--- src/rtl/sliding_tile_pkg.sv ---
// Shared definitions for the sliding-tile puzzle: move encodings, the reset
// position of the space, and helpers for legality and stepping the space.
package sliding_tile_pkg;

  localparam logic [1:0] LEFT  = 2'b00;
  localparam logic [1:0] RIGHT = 2'b01;
  localparam logic [1:0] UP    = 2'b10;
  localparam logic [1:0] DOWN  = 2'b11;

  // Space location is {row[1:0], col[1:0]}; bottom right of the 3x3 board.
  localparam logic [3:0] SPACE_RESET = 4'b1010;

  // Moves pair up as LEFT/RIGHT and UP/DOWN: same upper bit, different lower bit.
  function automatic logic is_reverse(input logic [1:0] dir_a, input logic [1:0] dir_b);
    logic result;
    result = (dir_a[1] == dir_b[1]) && (dir_a[0] != dir_b[0]);
    return result;
  endfunction

  // True when the space can move in the given direction without leaving the board.
  function automatic logic in_bounds(input logic [1:0] dir, input logic [3:0] loc);
    logic result;
    result = 1'b0;
    case (dir)
      LEFT:    result = (loc[1:0] != 2'd0);
      RIGHT:   result = (loc[1:0] <  2'd2);
      UP:      result = (loc[3:2] != 2'd0);
      default: result = (loc[3:2] <  2'd2);
    endcase
    return result;
  endfunction

  // Location of the space after a move; only meaningful for in-bounds moves.
  function automatic logic [3:0] step_loc(input logic [1:0] dir, input logic [3:0] loc);
    logic [3:0] result;
    result = loc;
    case (dir)
      LEFT:    result[1:0] = loc[1:0] - 2'd1;
      RIGHT:   result[1:0] = loc[1:0] + 2'd1;
      UP:      result[3:2] = loc[3:2] - 2'd1;
      default: result[3:2] = loc[3:2] + 2'd1;
    endcase
    return result;
  endfunction

endpackage

--- src/rtl/sliding_tile_move_fifo.sv ---
// Small synchronous FIFO holding pending 2-bit move commands.
// Pushes while full and pops while empty are ignored.
module sliding_tile_move_fifo #(
  parameter int DEPTH = 4
) (
  input  logic       clk,
  input  logic       reset,
  input  logic       push,
  input  logic [1:0] push_data,
  input  logic       pop,
  output logic [1:0] pop_data,
  output logic       full,
  output logic       empty
);

  localparam int AW = $clog2(DEPTH);

  logic [1:0]    mem [DEPTH];
  logic [AW-1:0] wr_ptr;
  logic [AW-1:0] rd_ptr;
  logic [AW:0]   count;
  logic          do_push;
  logic          do_pop;

  assign full     = (count == (AW+1)'(DEPTH));
  assign empty    = (count == '0);
  assign do_push  = push && !full;
  assign do_pop   = pop && !empty;
  assign pop_data = mem[rd_ptr];

  // Storage array needs no reset; the occupancy count decides what is valid.
  always_ff @(posedge clk) begin
    if (do_push) begin
      mem[wr_ptr] <= push_data;
    end
  end

  // Pointers wrap naturally because DEPTH is a power of two.
  always_ff @(posedge clk) begin
    if (reset) begin
      wr_ptr <= '0;
      rd_ptr <= '0;
      count  <= '0;
    end else begin
      if (do_push) wr_ptr <= wr_ptr + 1'b1;
      if (do_pop)  rd_ptr <= rd_ptr + 1'b1;
      case ({do_push, do_pop})
        2'b10:   count <= count + 1'b1;
        2'b01:   count <= count - 1'b1;
        default: count <= count;
      endcase
    end
  end

endmodule

--- src/rtl/sliding_tile_move_sequencer.sv ---
// Buffers incoming moves, vets each one against the tracked space position and
// the previously issued move, and presents only legal moves to the puzzle core.
import sliding_tile_pkg::*;

module sliding_tile_move_sequencer #(
  parameter int DEPTH = 4,
  parameter int CNT_W = 16
) (
  input  logic             clk,
  input  logic             reset,
  input  logic             move_in_val,
  output logic             move_in_rdy,
  input  logic [1:0]       move_in_dir,
  output logic             dir_out_val,
  input  logic             dir_out_rdy,
  output logic [1:0]       dir_out,
  output logic             move_err,
  output logic [CNT_W-1:0] move_count,
  output logic [3:0]       space_loc
);

  logic       fifo_full;
  logic       fifo_empty;
  logic [1:0] head_dir;
  logic       load;
  logic       head_legal;
  logic [1:0] last_dir;
  logic       last_vld;

  // Full flag comes straight from the FIFO's registered count, so there is no
  // combinational path from dir_out_rdy back to move_in_rdy.
  assign move_in_rdy = !fifo_full;

  // The head is consumed whenever the output slot is free or being emptied.
  assign load = (!dir_out_val || dir_out_rdy) && !fifo_empty;

  assign head_legal = in_bounds(head_dir, space_loc) &&
                      !(last_vld && is_reverse(head_dir, last_dir));

  sliding_tile_move_fifo #(
    .DEPTH(DEPTH)
  ) u_fifo (
    .clk       (clk),
    .reset     (reset),
    .push      (move_in_val && move_in_rdy),
    .push_data (move_in_dir),
    .pop       (load),
    .pop_data  (head_dir),
    .full      (fifo_full),
    .empty     (fifo_empty)
  );

  // Output register and space tracker: legal heads are issued, illegal ones dropped with a pulse.
  always_ff @(posedge clk) begin
    if (reset) begin
      dir_out     <= LEFT;
      dir_out_val <= 1'b0;
      move_err    <= 1'b0;
      space_loc   <= SPACE_RESET;
      last_dir    <= LEFT;
      last_vld    <= 1'b0;
    end else begin
      move_err <= 1'b0;
      if (load) begin
        if (head_legal) begin
          dir_out     <= head_dir;
          dir_out_val <= 1'b1;
          space_loc   <= step_loc(head_dir, space_loc);
          last_dir    <= head_dir;
          last_vld    <= 1'b1;
        end else begin
          move_err    <= 1'b1;
          dir_out_val <= 1'b0;
        end
      end else if (dir_out_rdy) begin
        dir_out_val <= 1'b0;
      end
    end
  end

  // Count moves taken by the puzzle core, holding at all-ones.
  always_ff @(posedge clk) begin
    if (reset) begin
      move_count <= '0;
    end else if (dir_out_val && dir_out_rdy && (move_count != {CNT_W{1'b1}})) begin
      move_count <= move_count + 1'b1;
    end
  end

endmodule

--- config.mk ---
export PLATFORM = asap7
export DESIGN_NAME = sliding_tile_move_sequencer
export DESIGN_NICKNAME = d
export VERILOG_FILES = /design/src/rtl/sliding_tile_pkg.sv /design/src/rtl/sliding_tile_move_fifo.sv /design/src/rtl/sliding_tile_move_sequencer.sv
export SDC_FILE = /design/constraint.sdc
export NUM_CORES = 1
export LEC_CHECK = 0
export BUFFER_PORTS_ARGS = -buffer_cell BUFx2_ASAP7_75t_R
export CORE_MARGIN = 1.5
export CORE_UTILIZATION = 25
export CORNER = BC
export DETAILED_ROUTE_END_ITERATION = 12
export PLACE_DENSITY = 0.42
export SLEW_MARGIN = 5
export SYNTH_ARGS = -nofsm -noshare
export SYNTH_HDL_FRONTEND = slang
export SYNTH_SLANG_ARGS = --single-unit
--- constraint.sdc ---
# times in ps, capacitances in fF
create_clock -name clk -period 290 [get_ports clk]
set_input_delay 29 -clock clk [delete_from_list [all_inputs] [get_ports clk]]
set_output_delay 29 -clock clk [all_outputs]
set_load 5 [all_outputs]
; ---- Yosys cells after proc, flatten, opt, wreduce, memory -nomap -nowiden
; Memory sizes are Yosys's and may differ from the RTL's. A register that Yosys moved wholly into a read port is not among the register bits.
; Index checks and enable logic that the tools add are counted.
[word_totals]
ff_bits = 32
ramBits = 8
wordCells = 70
n_memories = 1
[memory_table]
columns = memory, depth, width, rd, rd_ports_with_merged_regs, write_ports, line_no
row1 = u_fifo.mem, 4, 2, 1, 1, 1, sliding_tile_move_fifo.sv:18  ; logic [1:0] mem [DEPTH];
[classes]
n_addsub = 9
magnitude_cmp = 2
n_eq_ne = 8
mux = 12
bitwise_logic = 2
n_reduce_logical = 26
[ops]
columns = op, n
row1 = 16-bit by 1-bit adder with 16-bit output (second input constant), 1
row2 = 16-bit != test (second input constant), 1
row3 = 2-bit nonzero test, 5
row4 = 1-bit logical AND, 9
row5 = 2-bit by 1-bit adder with 2-bit output (second input constant), 4
row6 = 2-bit one-hot mux with 2 select lines, 2
row7 = 1-bit 2-to-1 mux, 6
row8 = 3-bit one-hot mux with 2 select lines, 1
row9 = 3-bit AND reduction, 2
row10 = 2-bit by 1-bit equality test with 1-bit output (second input constant), 2
row11 = 2-bit equality test (second input constant), 2
row12 = 1-bit zero test, 4
row13 = 2-bit less-than comparator (second input constant), 2
row14 = 2-bit 2-to-1 mux, 2
row15 = 2-bit OR reduction, 2
row16 = 2-bit by 1-bit subtractor with 2-bit output (second input constant), 2
row17 = 3-bit by 1-bit adder with 3-bit output (second input constant), 1
row18 = 3-bit equality test (second input constant), 1
row19 = 3-bit zero test, 1
row20 = 1-bit one-hot mux with 3 select lines, 1
row21 = 3-bit by 1-bit subtractor with 3-bit output (second input constant), 1
row22 = 2-bit zero test, 1
row23 = 1-bit inverter, 2
row24 = 2-bit AND reduction, 1
row25 = other kinds (3), 3

; ---- Longest topological paths before layout
; Gate-level depths: netlist (run 1).
[logic_depth]
word_depth = 7
mapped_depth = 9

; ---- Cells and area by module
; From an unflattened synthesis (run 1), not the netlist that was laid out.
[unflattened]
hier_cells = 253
hier_area_um2 = 31.420
[by_module_without_submodules]
columns = module, instances, cells_each, area_each_um2, seq_area_each_um2
row1 = sliding_tile_move_sequencer, 1, 154, 19.041, 7.290
row2 = sliding_tile_move_fifo, 1, 99, 12.378, 4.957

; ---- Worst setup path after synthesis (run 1)
; OpenSTA, ideal clock, no wires.
[synth_path]
kind = register to register
start = register move_count[0]
end = register move_count[7]
setup_time_ps = 15.2
arrival_ps = 209.4
t_required_ps = 274.8
path_slack_ps = 65.4
path_stages_with_launch = 8
path_buffers = 0
synth_period_minus_slack_ps = 224.6
path_cell_list = DFFHQNx1 > OR4x2 > OR5x1 > OAI21x1 > OR3x2 > OR3x2 > OR2x2 > AND3x2
[synth_between]
elab_chain_len = 2
word_cells_on_any_way = 3
classes_between = 1 x add/sub / 1 x eq/ne / 1 x reduce/logical
[synth_rtl]
columns = element, line_no
row1 = from (decl), sliding_tile_move_sequencer.sv:18  ; output logic [CNT_W-1:0] move_count,
row2 = from (signal assigned), sliding_tile_move_sequencer.sv:86  ; move_count <= move_count + 1'b1;
row3 = branches (longest 2 deep; another with 16-bit by 1-bit adder with 16-bit output), -
; Parallel ways; which one is timed is not known.
; A chain may end at the register's enable or synchronous reset.

; ---- Worst setup path after layout (run 1)
; Same ends and word-level chain as after synthesis.

==> results_dict.tcl, run 1 <==
set metrics [dict create \
    cts_hold_buffers 0 \
    setup_viol 0 \
    async_reset_ff_frac 0 \
    syn_nets 252 \
    die_h_um 14.11 \
    critPathLaunchType "flip-flop" \
    worstPathRequired_ps 326 \
    dp.cells 351 \
    grtUsagem4 0.01243 \
    worstMarginPinSlew_ps 57.46 \
    synth_comb_area_leader "simple AND/OR/NAND/NOR gates" \
    tns_ps 0 \
    synth_compound_area_frac 0.1794 \
    vdd_drop_max_v 0.008316 \
    slew_headroom 0.8204 \
    ys_types 32 \
    die_area_um2 199.2 \
    ys_ff_latch 42 \
    cts_tree "done" \
    antenna_cells 0 \
    hold_viol_final 0 \
    synth-seq-area-share 0.3966 \
    routedWlPerCell_um 1.592 \
    insertion_delay_ps 43 \
    synth.avg_cell_area_um2 0.1255 \
    synth_xor_area_frac 0.05807 \
    drtIter0Drc 15 \
    via_per_inst 5.723 \
    power_density_nw_per_um2 27410 \
    h-tree-depth 2 \
    syn_to_final_growth_pct 15.72 \
    finalCriticalPeriod_ps 229.8 \
    ctsResizeCount 0 \
    cts_buffers 5 \
    ios 31 \
    path_clk_slew_ps 19 \
    finalWorstSetupSlack_ps 60.19 \
    cp_max_fo 6 \
    rsz0062_at_grt "no" \
    drc_errors 0 \
    clock_path_buffers 2 \
    grt_pass1_wl_um 901 \
    hold_ws_ps 3.263 \
    leakage_uw 0.02150 \
    cap_violations 0 \
    cts.sinks 42 \
    synth-simple-area-share 0.2918 \
    gr-total-overflow 0 \
    m3_usage 0.06477 \
    synth.top_cell.area_share 0.3966 \
    status "finished clean" \
    worstSetupPathType "reg -> reg" \
    synthTopCellsByArea "DFFHQNx1, AND3x1, INVx1, NAND2x1, XNOR2x2" \
    dp_hpwl_um 438.2 \
    grt_max_degree 13 \
    syn_area_um2 30.88 \
    grt_pass1_vias 1887 \
    mostFrequentLayoutCell "DFFHQNx1" \
    die_x_um 14.11 \
    fmax_mhz 4351 \
    drt-total-wl_um 570 \
    cts_root_buffer "BUFx4" \
    ys_dominant_reg_cell "DFFHQNx1" \
    ant_nets 0 \
    worstPathArrival_ps 266 \
    fin_crit_sh 0.7925 \
    dp_slack_ps 57.30 \
    layout.nets 284 \
    cts_setup_buffers 0 \
    grt_usage 0.03509 \
    synthAdderAreaFrac 0 \
    rows 40 \
    first_pass_iters 2 \
    layout_common_cells "DFFHQNx1, INVx1, BUFx2" \
    fin_cells 358 \
    hold_class "in -> reg" \
    slew_viol_final 0 \
    yosysTopAreaCell "DFFHQNx1" \
    place.gp.congestion 0.4984 \
    grt_most_used_layer "M2" \
    fillers 598 \
    postSynthCellCount 246 \
    gr-usage-m2 0.08070 \
    critPathCaptureType "flip-flop" \
    initial_utilization 0.2583 \
    fin_skew_ps 2.923 \
    core_area_um2 119.6 \
    drive_gt1_frac 0.3094 \
    via_count 2049 \
    yosys_warnings 1 \
    port_buffers 30 \
]
[flip-flops by register name (all words and copies together) (netlist names), named ones only]
register,flops
u_fifo.rd_ptr,2
u_fifo.mem,8
move_count,16
dir_out_val,1
last_dir,2
u_fifo.count,3
space_loc,4
u_fifo.wr_ptr,2
move_err,1
last_vld,1
[routing by layer]
layer  routed length [um]  share of wire  up-vias
M1                      -              -      869
M2                    249           0.44     1082
M3                    258           0.45       76
M4                     37          0.065       22
M5                     24          0.042        0
M6                      0              0        0
M7                      0              0        -
[power by group]
group | switching [uW] | internal (uW) | leakage, uW
Sequential | 53.7 | 316 | 0.00674
Clock | 73.1 | 51.7 | 0.000516
Combinational | 249 | 236 | 0.0142
[synthesized netlist by cell type, types with 3 or more instances]
library cell  number
AND2x2             9
AO21x1            15
AO211x2            3
NOR2x1            14
OR3x1             14
BUFx2              5
OA21x2             5
OR2x2              7
AND3x1            23
AOI21x1            4
OA211x2            5
NAND2x1           19
XNOR2x2            9
OAI21x1            9
INVx1             40
DFFHQNx1          42
[final timing paths]
check,start,end,slack [ps],cells past startpoint
worst min register to register,move_count[15]$_SDFFE_PP0P_,move_count[15]$_SDFFE_PP0P_,40,1
worst max register to register,move_count[0]$_SDFFE_PP0P_,move_count[7]$_SDFFE_PP0P_,60,7
worst max-delay path,move_count[0]$_SDFFE_PP0P_,move_count[7]$_SDFFE_PP0P_,60,7
worst min-delay path,move_in_dir[1],u_fifo.mem[2][1]$_DFFE_PP_,3,2
[cells by family (layout without fill, tap and decap cells)]
kind of cell / Yosys count / count (layout)
buf+inv: 47 / 79
flops: 42 / 42
simple gates: 99 / 99
compound gates: 47 / 47
xor+xnor: 11 / 11
[worst max-delay path, stage by stage, from the launching register on]
cell and delay (ps):
DFFHQNx1 49, OR4x2 40, OR5x1 36, OAI21x1 22
OR3x2 23, OR3x2 17, OR2x2 16, AND3x2 20
[layout make-up]
| cell class | instances | area [um^2] | area share |
|---|---|---|---|
| Multi-Input combinational cell | 157 | 16.34 | 0.4574 |
| Sequential cell | 42 | 12.25 | 0.3427 |
| Timing Repair Buffer | 32 | 2.362 | 0.06610 |
| Tap cell | 80 | 2.333 | 0.06528 |
| Inverter | 40 | 1.750 | 0.04896 |
| Clock buffer | 6 | 0.6269 | 0.01754 |
| Clock inverter | 1 | 0.07290 | 0.002040 |
[per-stage QoR]
stage                       util  cell area [um^2]  total power (uW)
after CTS                 0.2989             35.74             988.9
after detailed placement  0.2930             35.04             868.2
after floorplan                -             30.88             817.8
after global placement    0.2930             35.04             867.3
after global routing      0.2989             35.74              1019
final                     0.2989             35.74             979.4
No activity file was read; power rests on OpenSTA's default activity.
==> run 2, diff against run 1 <==
Settings changed: ABC_AREA set to 1.
Clock period 290 ps to 240 ps, I/O delays scaled along.
==> results_dict.tcl, run 2 <==
set metrics [dict create \
    critPathCaptureType "flip-flop" \
    grt_usage 0.03789 \
    regToRegStartpoint "move_count[0]$_SDFFE_PP0P_" \
    crit_end "move_count[13]$_SDFFE_PP0P_" \
    reg2reg_to "move_count[13]$_SDFFE_PP0P_" \
    cts_root_buffer "BUFx4" \
    synthTopCellsByArea "DFFHQNx1, NAND2x1, AOI21x1, OAI21x1, NOR2x1" \
    die_x_um 15.47 \
    critPathLaunchType "flip-flop" \
    hold_viol_final 0 \
    syn_to_final_growth_pct 14.70 \
    fin_skew_ps 2.047 \
    synth.avg_cell_area_um2 0.1226 \
    worstMarginPinSlew_ps 89.84 \
    cts_tree "done" \
    dpl-instance-area_um2 43.51 \
    die_area_um2 239.3 \
    cp_cell_sequence "NOR2x2 > AND2x4 > NAND2x2 > NOR2x2 > NAND2x1 > INVx1 > NAND2x1 > XOR2x1 > NAND2x1 > AOI21x1" \
    cts_buffers 5 \
    cts.sinks 42 \
    fin_area_um2 44.59 \
    tns_ps 0 \
    grt_pass1_wl_um 1170 \
    vdd_drop_max_v 0.006634 \
    cap_violations 0 \
    fmax_mhz 4718 \
    dp_hpwl_um 563.6 \
    worstSetupPathType "reg -> reg" \
    routedWlPerCell_um 1.562 \
    rrSetupSlack_ps 28 \
    initial_utilization 0.2576 \
    finalCriticalPeriod_ps 212.0 \
    largestRegisters "move_count (16), u_fifo.mem (8), space_loc (4)" \
    grt_max_degree 13 \
    layout_common_cells "NAND2x1, DFFHQNx1, INVx1" \
    gr-total-overflow 0 \
    cts_setup_buffers 0 \
    yosys-top-cells-count "NAND2x1, DFFHQNx1, INVx1" \
    synth.top_cell.area_share 0.3151 \
    ctsResizeCount 0 \
    top_register "move_count" \
    crit_top_cell "NAND2x1" \
    hp-start "reset" \
    postSynthCellCount 317 \
    yosys_warnings 1 \
    reg2reg_depth 10 \
    wl_m2_um 314 \
    worstSetupPathDepth 10 \
    port_buffers 30 \
    via_per_inst 5.438 \
    rows 45 \
    drt-total-wl_um 698 \
    power_density_nw_per_um2 32640 \
    cp-startpoint "move_count[0]$_SDFFE_PP0P_" \
    first_pass_iters 3 \
    mostFrequentLayoutCell "NAND2x1" \
    ios 31 \
    yosysMostFrequentCell "NAND2x1" \
    setup_viol 0 \
    clock_path_buffers 2 \
    h-tree-depth 2 \
    slew_viol_final 0 \
    cts_hold_buffers 2 \
    ant_nets 0 \
    wl_m3_um 319 \
    slew_headroom 0.7193 \
    hold_class "in -> reg" \
    syn_nets 323 \
    place.gp.congestion 0.5336 \
    dr_wl_m4_um 40 \
    status "finished clean" \
    grt_pass1_vias 2444 \
    drtIter0Drc 22 \
    path_delay_family "simple AND/OR/NAND/NOR gates" \
    slowest_stage "DFFHQNx1" \
    ys_types 29 \
    yosysTopAreaCell "DFFHQNx1" \
    cp_max_fo 4 \
    max_stage_delay_ps 53 \
    core_area_um2 150.9 \
    worstPathRequired_ps 273 \
    largest_register_ffs 16 \
    layout.nets 362 \
    insertion_delay_ps 43 \
    fin_crit_sh 0.8832 \
    path_clk_slew_ps 18 \
    antenna_cells 0 \
    ys_ff_latch 42 \
    die_h_um 15.47 \
    via_count 2431 \
    synth-seq-area-share 0.3151 \
    ys_dominant_reg_cell "DFFHQNx1" \
    leakage_uw 0.02669 \
    worstPathBufferInverterCount 1 \
    drive_gt1_frac 0.2745 \
    async_reset_ff_frac 0 \
    worstPathArrival_ps 245 \
    drc_errors 0 \
    rsz0062_at_grt "no" \
    syn_area_um2 38.87 \
]
-- run 2: metal layers --
metal / GRT usage / vias up / share of wire
M1: - / 1062 / -
M2: 0.08553 / 1277 / 0.45
M3: 0.07013 / 67 / 0.46
M4: 0.01478 / 25 / 0.057
M5: 0.01463 / 0 / 0.034
M6: 0 / 0 / 0
M7: 0 / - / 0
-- run 2: layout make-up --
cell class | instances | area, um^2
clock buffer | 8 | 0.9331
timing repair buffer | 40 | 3.033
inverter | 52 | 2.508
fill | 719 | 106.3
multi-input combinational | 215 | 23.24
sequential | 42 | 12.25
tap | 90 | 2.624
-- run 2: worst min-delay path by stage --
stage                                              to  slack, ps  cells past startpoint
after floorplan            u_fifo.mem[3][1]$_DFFE_PP_         26                      2
after global placement    move_count[14]$_SDFFE_PP0P_         36                      1
after detailed placement  move_count[14]$_SDFFE_PP0P_         36                      1
after CTS                 move_count[15]$_SDFFE_PP0P_        0.2                      2
after global routing      move_count[11]$_SDFFE_PP0P_          1                      2
final                     move_count[11]$_SDFFE_PP0P_          1                      2
-- run 2: through the flow --
step                      worst slack [ps]    util  total power, uW  hold slack (ps)  cells
after global routing                 19.07  0.2955             1522            1.233    447
final                                28.03  0.2955             1455            1.480    447
after global placement               27.10  0.2883             1292            36.16    437
after detailed placement             27.56  0.2883             1291            36.31    437
after CTS                            26.55  0.2955             1474           0.2335    447
after floorplan                      35.97       -             1210            26.16    317
-- run 2: power breakdown --
group	internal (uW)	switching, uW	leakage (uW)	total (uW)
registers	380	70.8	0.00669	451
clock network	93.4	90.5	0.000739	184
logic	310	511	0.0193	821
total	783	672	0.0267	1460
-- run 2: cell families (layout without fill, tap and decap cells) --
family                    Yosys count  in the layout  share of synthesized area
buffers and inverters              60            100                    0.08702
and+or+nand+nor                   129            129                     0.3297
DFF                                42             42                     0.3151
xor gates and xnor gates           14             14                    0.05889
AOI/OAI and AO/OA                  72             72                     0.2093
==> run 3, diff against run 2 <==
Settings changed: PLACE_DENSITY 0.42 to 0.43.
Clock period 240 ps to 170 ps, I/O delays scaled along.
==> results_dict.tcl, run 3 (synthesized netlist as in run 2, its figures left out) <==
set metrics [dict create \
    fin_skew_ps 2.156 \
    slowest_stage "DFFHQNx1" \
    power_switching_share 0.4362 \
    slew_viol_final 0 \
    die_x_um 15.47 \
    intPower_uw 1363 \
    core_area_um2 150.9 \
    grt_usage 0.04160 \
    gr-total-overflow 0 \
    hold_class "in -> reg" \
    fillers 769 \
    status "finished, violations left" \
    antenna_cells 0 \
    power_switching_uw 1055 \
    slew_headroom 0.7149 \
    worstPathArrival_ps 231 \
    rows 45 \
    cp_max_fo 9 \
    grt_pass1_vias 2807 \
    grt_max_degree 22 \
    first_pass_iters 2 \
    leakage_uw 0.03749 \
    p_seq_frac 0.253 \
    vdd_drop_max_v 0.008219 \
    cts_buffers 5 \
    dp_hpwl_um 595 \
    syn_to_final_growth_pct 37.06 \
    dp.cells 500 \
    cts_root_buffer "BUFx4" \
    finalWorstSetupSlack_ps -28.23 \
    routedWlPerCell_um 1.439 \
    clock_path_buffers 2 \
    place.gp.congestion 0.5308 \
    drt-total-wl_um 757 \
    largest_register_ffs 16 \
    via_count 2718 \
    top_register "move_count" \
    drc_errors 0 \
    mostFrequentLayoutCell "BUFx3" \
    cp_cell_sequence "BUFx6f > OAI21x1 > NOR2x1 > BUFx3 > OAI21x1 > NAND3x1 > NOR2x2 > NOR3x1 > NAND2x1 > AOI21x1" \
    max_stage_delay_ps 46 \
    die_area_um2 239.3 \
    grt_pass1_wl_um 1280 \
    hold_ws_ps 0.8325 \
    insertion_delay_ps 44 \
    reg2reg_depth 10 \
    worstSetupPathDepth 10 \
    rsz0062_at_grt "yes" \
    worstSetupPathType "reg -> reg" \
    pwr-share-comb 0.638 \
    rrSetupSlack_ps -28 \
    critPathCaptureType "flip-flop" \
    multi_input_comb_area_um2 24.51 \
    ff_latch_area_um2 12.28 \
    worstMarginPinSlew_ps 91.22 \
    tns_ps -513.6 \
    largestRegisters "move_count (16), u_fifo.mem (8), space_loc (4)" \
    via_per_inst 5.167 \
    crit_end "space_loc[2]$_SDFFE_PP0P_" \
    initial_utilization 0.2576 \
    port_buffers 30 \
    fin_cells 526 \
    violations "setup timing" \
    path_delay_family "simple AND/OR/NAND/NOR gates" \
    power_density_nw_per_um2 45390 \
    drtIter0Drc 25 \
    cap_violations 0 \
    critPathLaunchType "flip-flop" \
    cts_tree "done" \
    dp_slack_ps -31.80 \
    layout_common_cells "BUFx3, NAND2x1, DFFHQNx1" \
    reg2reg_to "space_loc[2]$_SDFFE_PP0P_" \
    drive_gt1_frac 0.4656 \
    h-tree-depth 2 \
    cts.sinks 42 \
    layout.nets 441 \
    fin_crit_sh 1.166 \
    ant_nets 0 \
    hold_viol_final 0 \
    fmax_mhz 5045 \
    die_h_um 15.47 \
    crit_top_cell "OAI21x1" \
    finalCriticalPeriod_ps 198.2 \
    ios 31 \
    path_clk_slew_ps 19 \
    setup_viol 25 \
    worstPathBufferInverterCount 2 \
    p_clk_frac 0.109 \
    worstPathRequired_ps 203 \
]
[run 3: cell types whose count changed in the layout (fill, tap and decap cells not counted), moves of 2 or more]
| cell | previous run | this run |
|---|---|---|
| BUFx2 | 33 | 36 |
| BUFx3 | 8 | 76 |
| BUFx6f | 0 | 8 |
| DFFHQNx1 | 42 | 40 |
| DFFHQNx2 | 0 | 2 |
| INVx1 | 41 | 37 |
| INVx2 | 8 | 12 |
| NAND2x1 | 56 | 43 |
| NAND2x2 | 4 | 17 |
| NOR2x1 | 31 | 25 |
| NOR2x2 | 9 | 15 |
[run 3: layer usage]
layer	GRT usage	routed length, um	up-vias
M5	0.01412	25	0
M2	0.08771	325	1416
M7	0	0	-
M3	0.08180	364	60
M1	-	-	1219
M6	0	0	0
M4	0.01883	43	23
[run 3: worst min-delay path by stage]
stage,from,endpoint,slack (ps),cells past startpoint
after global placement,move_in_dir[1],u_fifo.mem[3][1]$_DFFE_PP_,37,3
after CTS,reset,move_count[11]$_SDFFE_PP0P_,1,3
final,reset,move_count[11]$_SDFFE_PP0P_,0.8,3
after floorplan,move_in_dir[1],u_fifo.mem[3][1]$_DFFE_PP_,18,2
after global routing,reset,move_count[11]$_SDFFE_PP0P_,1,3
after detailed placement,move_count[14]$_SDFFE_PP0P_,move_count[14]$_SDFFE_PP0P_,37,1
[run 3: power groups by stage]
| stage | clock network [uW] | logic (uW) | registers (uW) |
|---|---|---|---|
| floorplan | 0 | 1120 | 641 |
| global placement | 0 | 1460 | 630 |
| detailed placement | 0 | 1470 | 629 |
| CTS | 271 | 1510 | 613 |
| global route | 282 | 1610 | 619 |
| finish | 264 | 1540 | 613 |
[run 3: final cells by class]
type                            instances  share of cell area
Clock buffer                            8             0.01752
Sequential cell                        42              0.2304
Multi-Input combinational cell        215              0.4600
Timing Repair Buffer                  119              0.1946
Tap cell                               90             0.04926
Inverter                               52             0.04817
[run 3: worst min-delay path, delay by kind of cell]
kind | cells | cell delay, ps
buffers and inverters | 2 | 28
AO/OA/AOI/OAI | 1 | 8
[run 3: repair_timing]
item                       CTS  global route
pin swaps                   11            22
setup buffers                7             5
hold buffers                 6             0
hold endpoints to repair     8             0
resized for setup           11            10
gates cloned                 1             0
setup endpoints to repair   26            30
[run 3: metrics by stage]
stage / utilization / cell area (um^2) / power (uW)
3_3_place_gp: 0.3305 / 49.88 / 2094
6_report: 0.3530 / 53.28 / 2418
4_1_cts: 0.3466 / 52.30 / 2398
3_5_place_dp: 0.3305 / 49.88 / 2095
5_1_grt: 0.3530 / 53.28 / 2515
2_1_floorplan: - / 39.45 / 1756
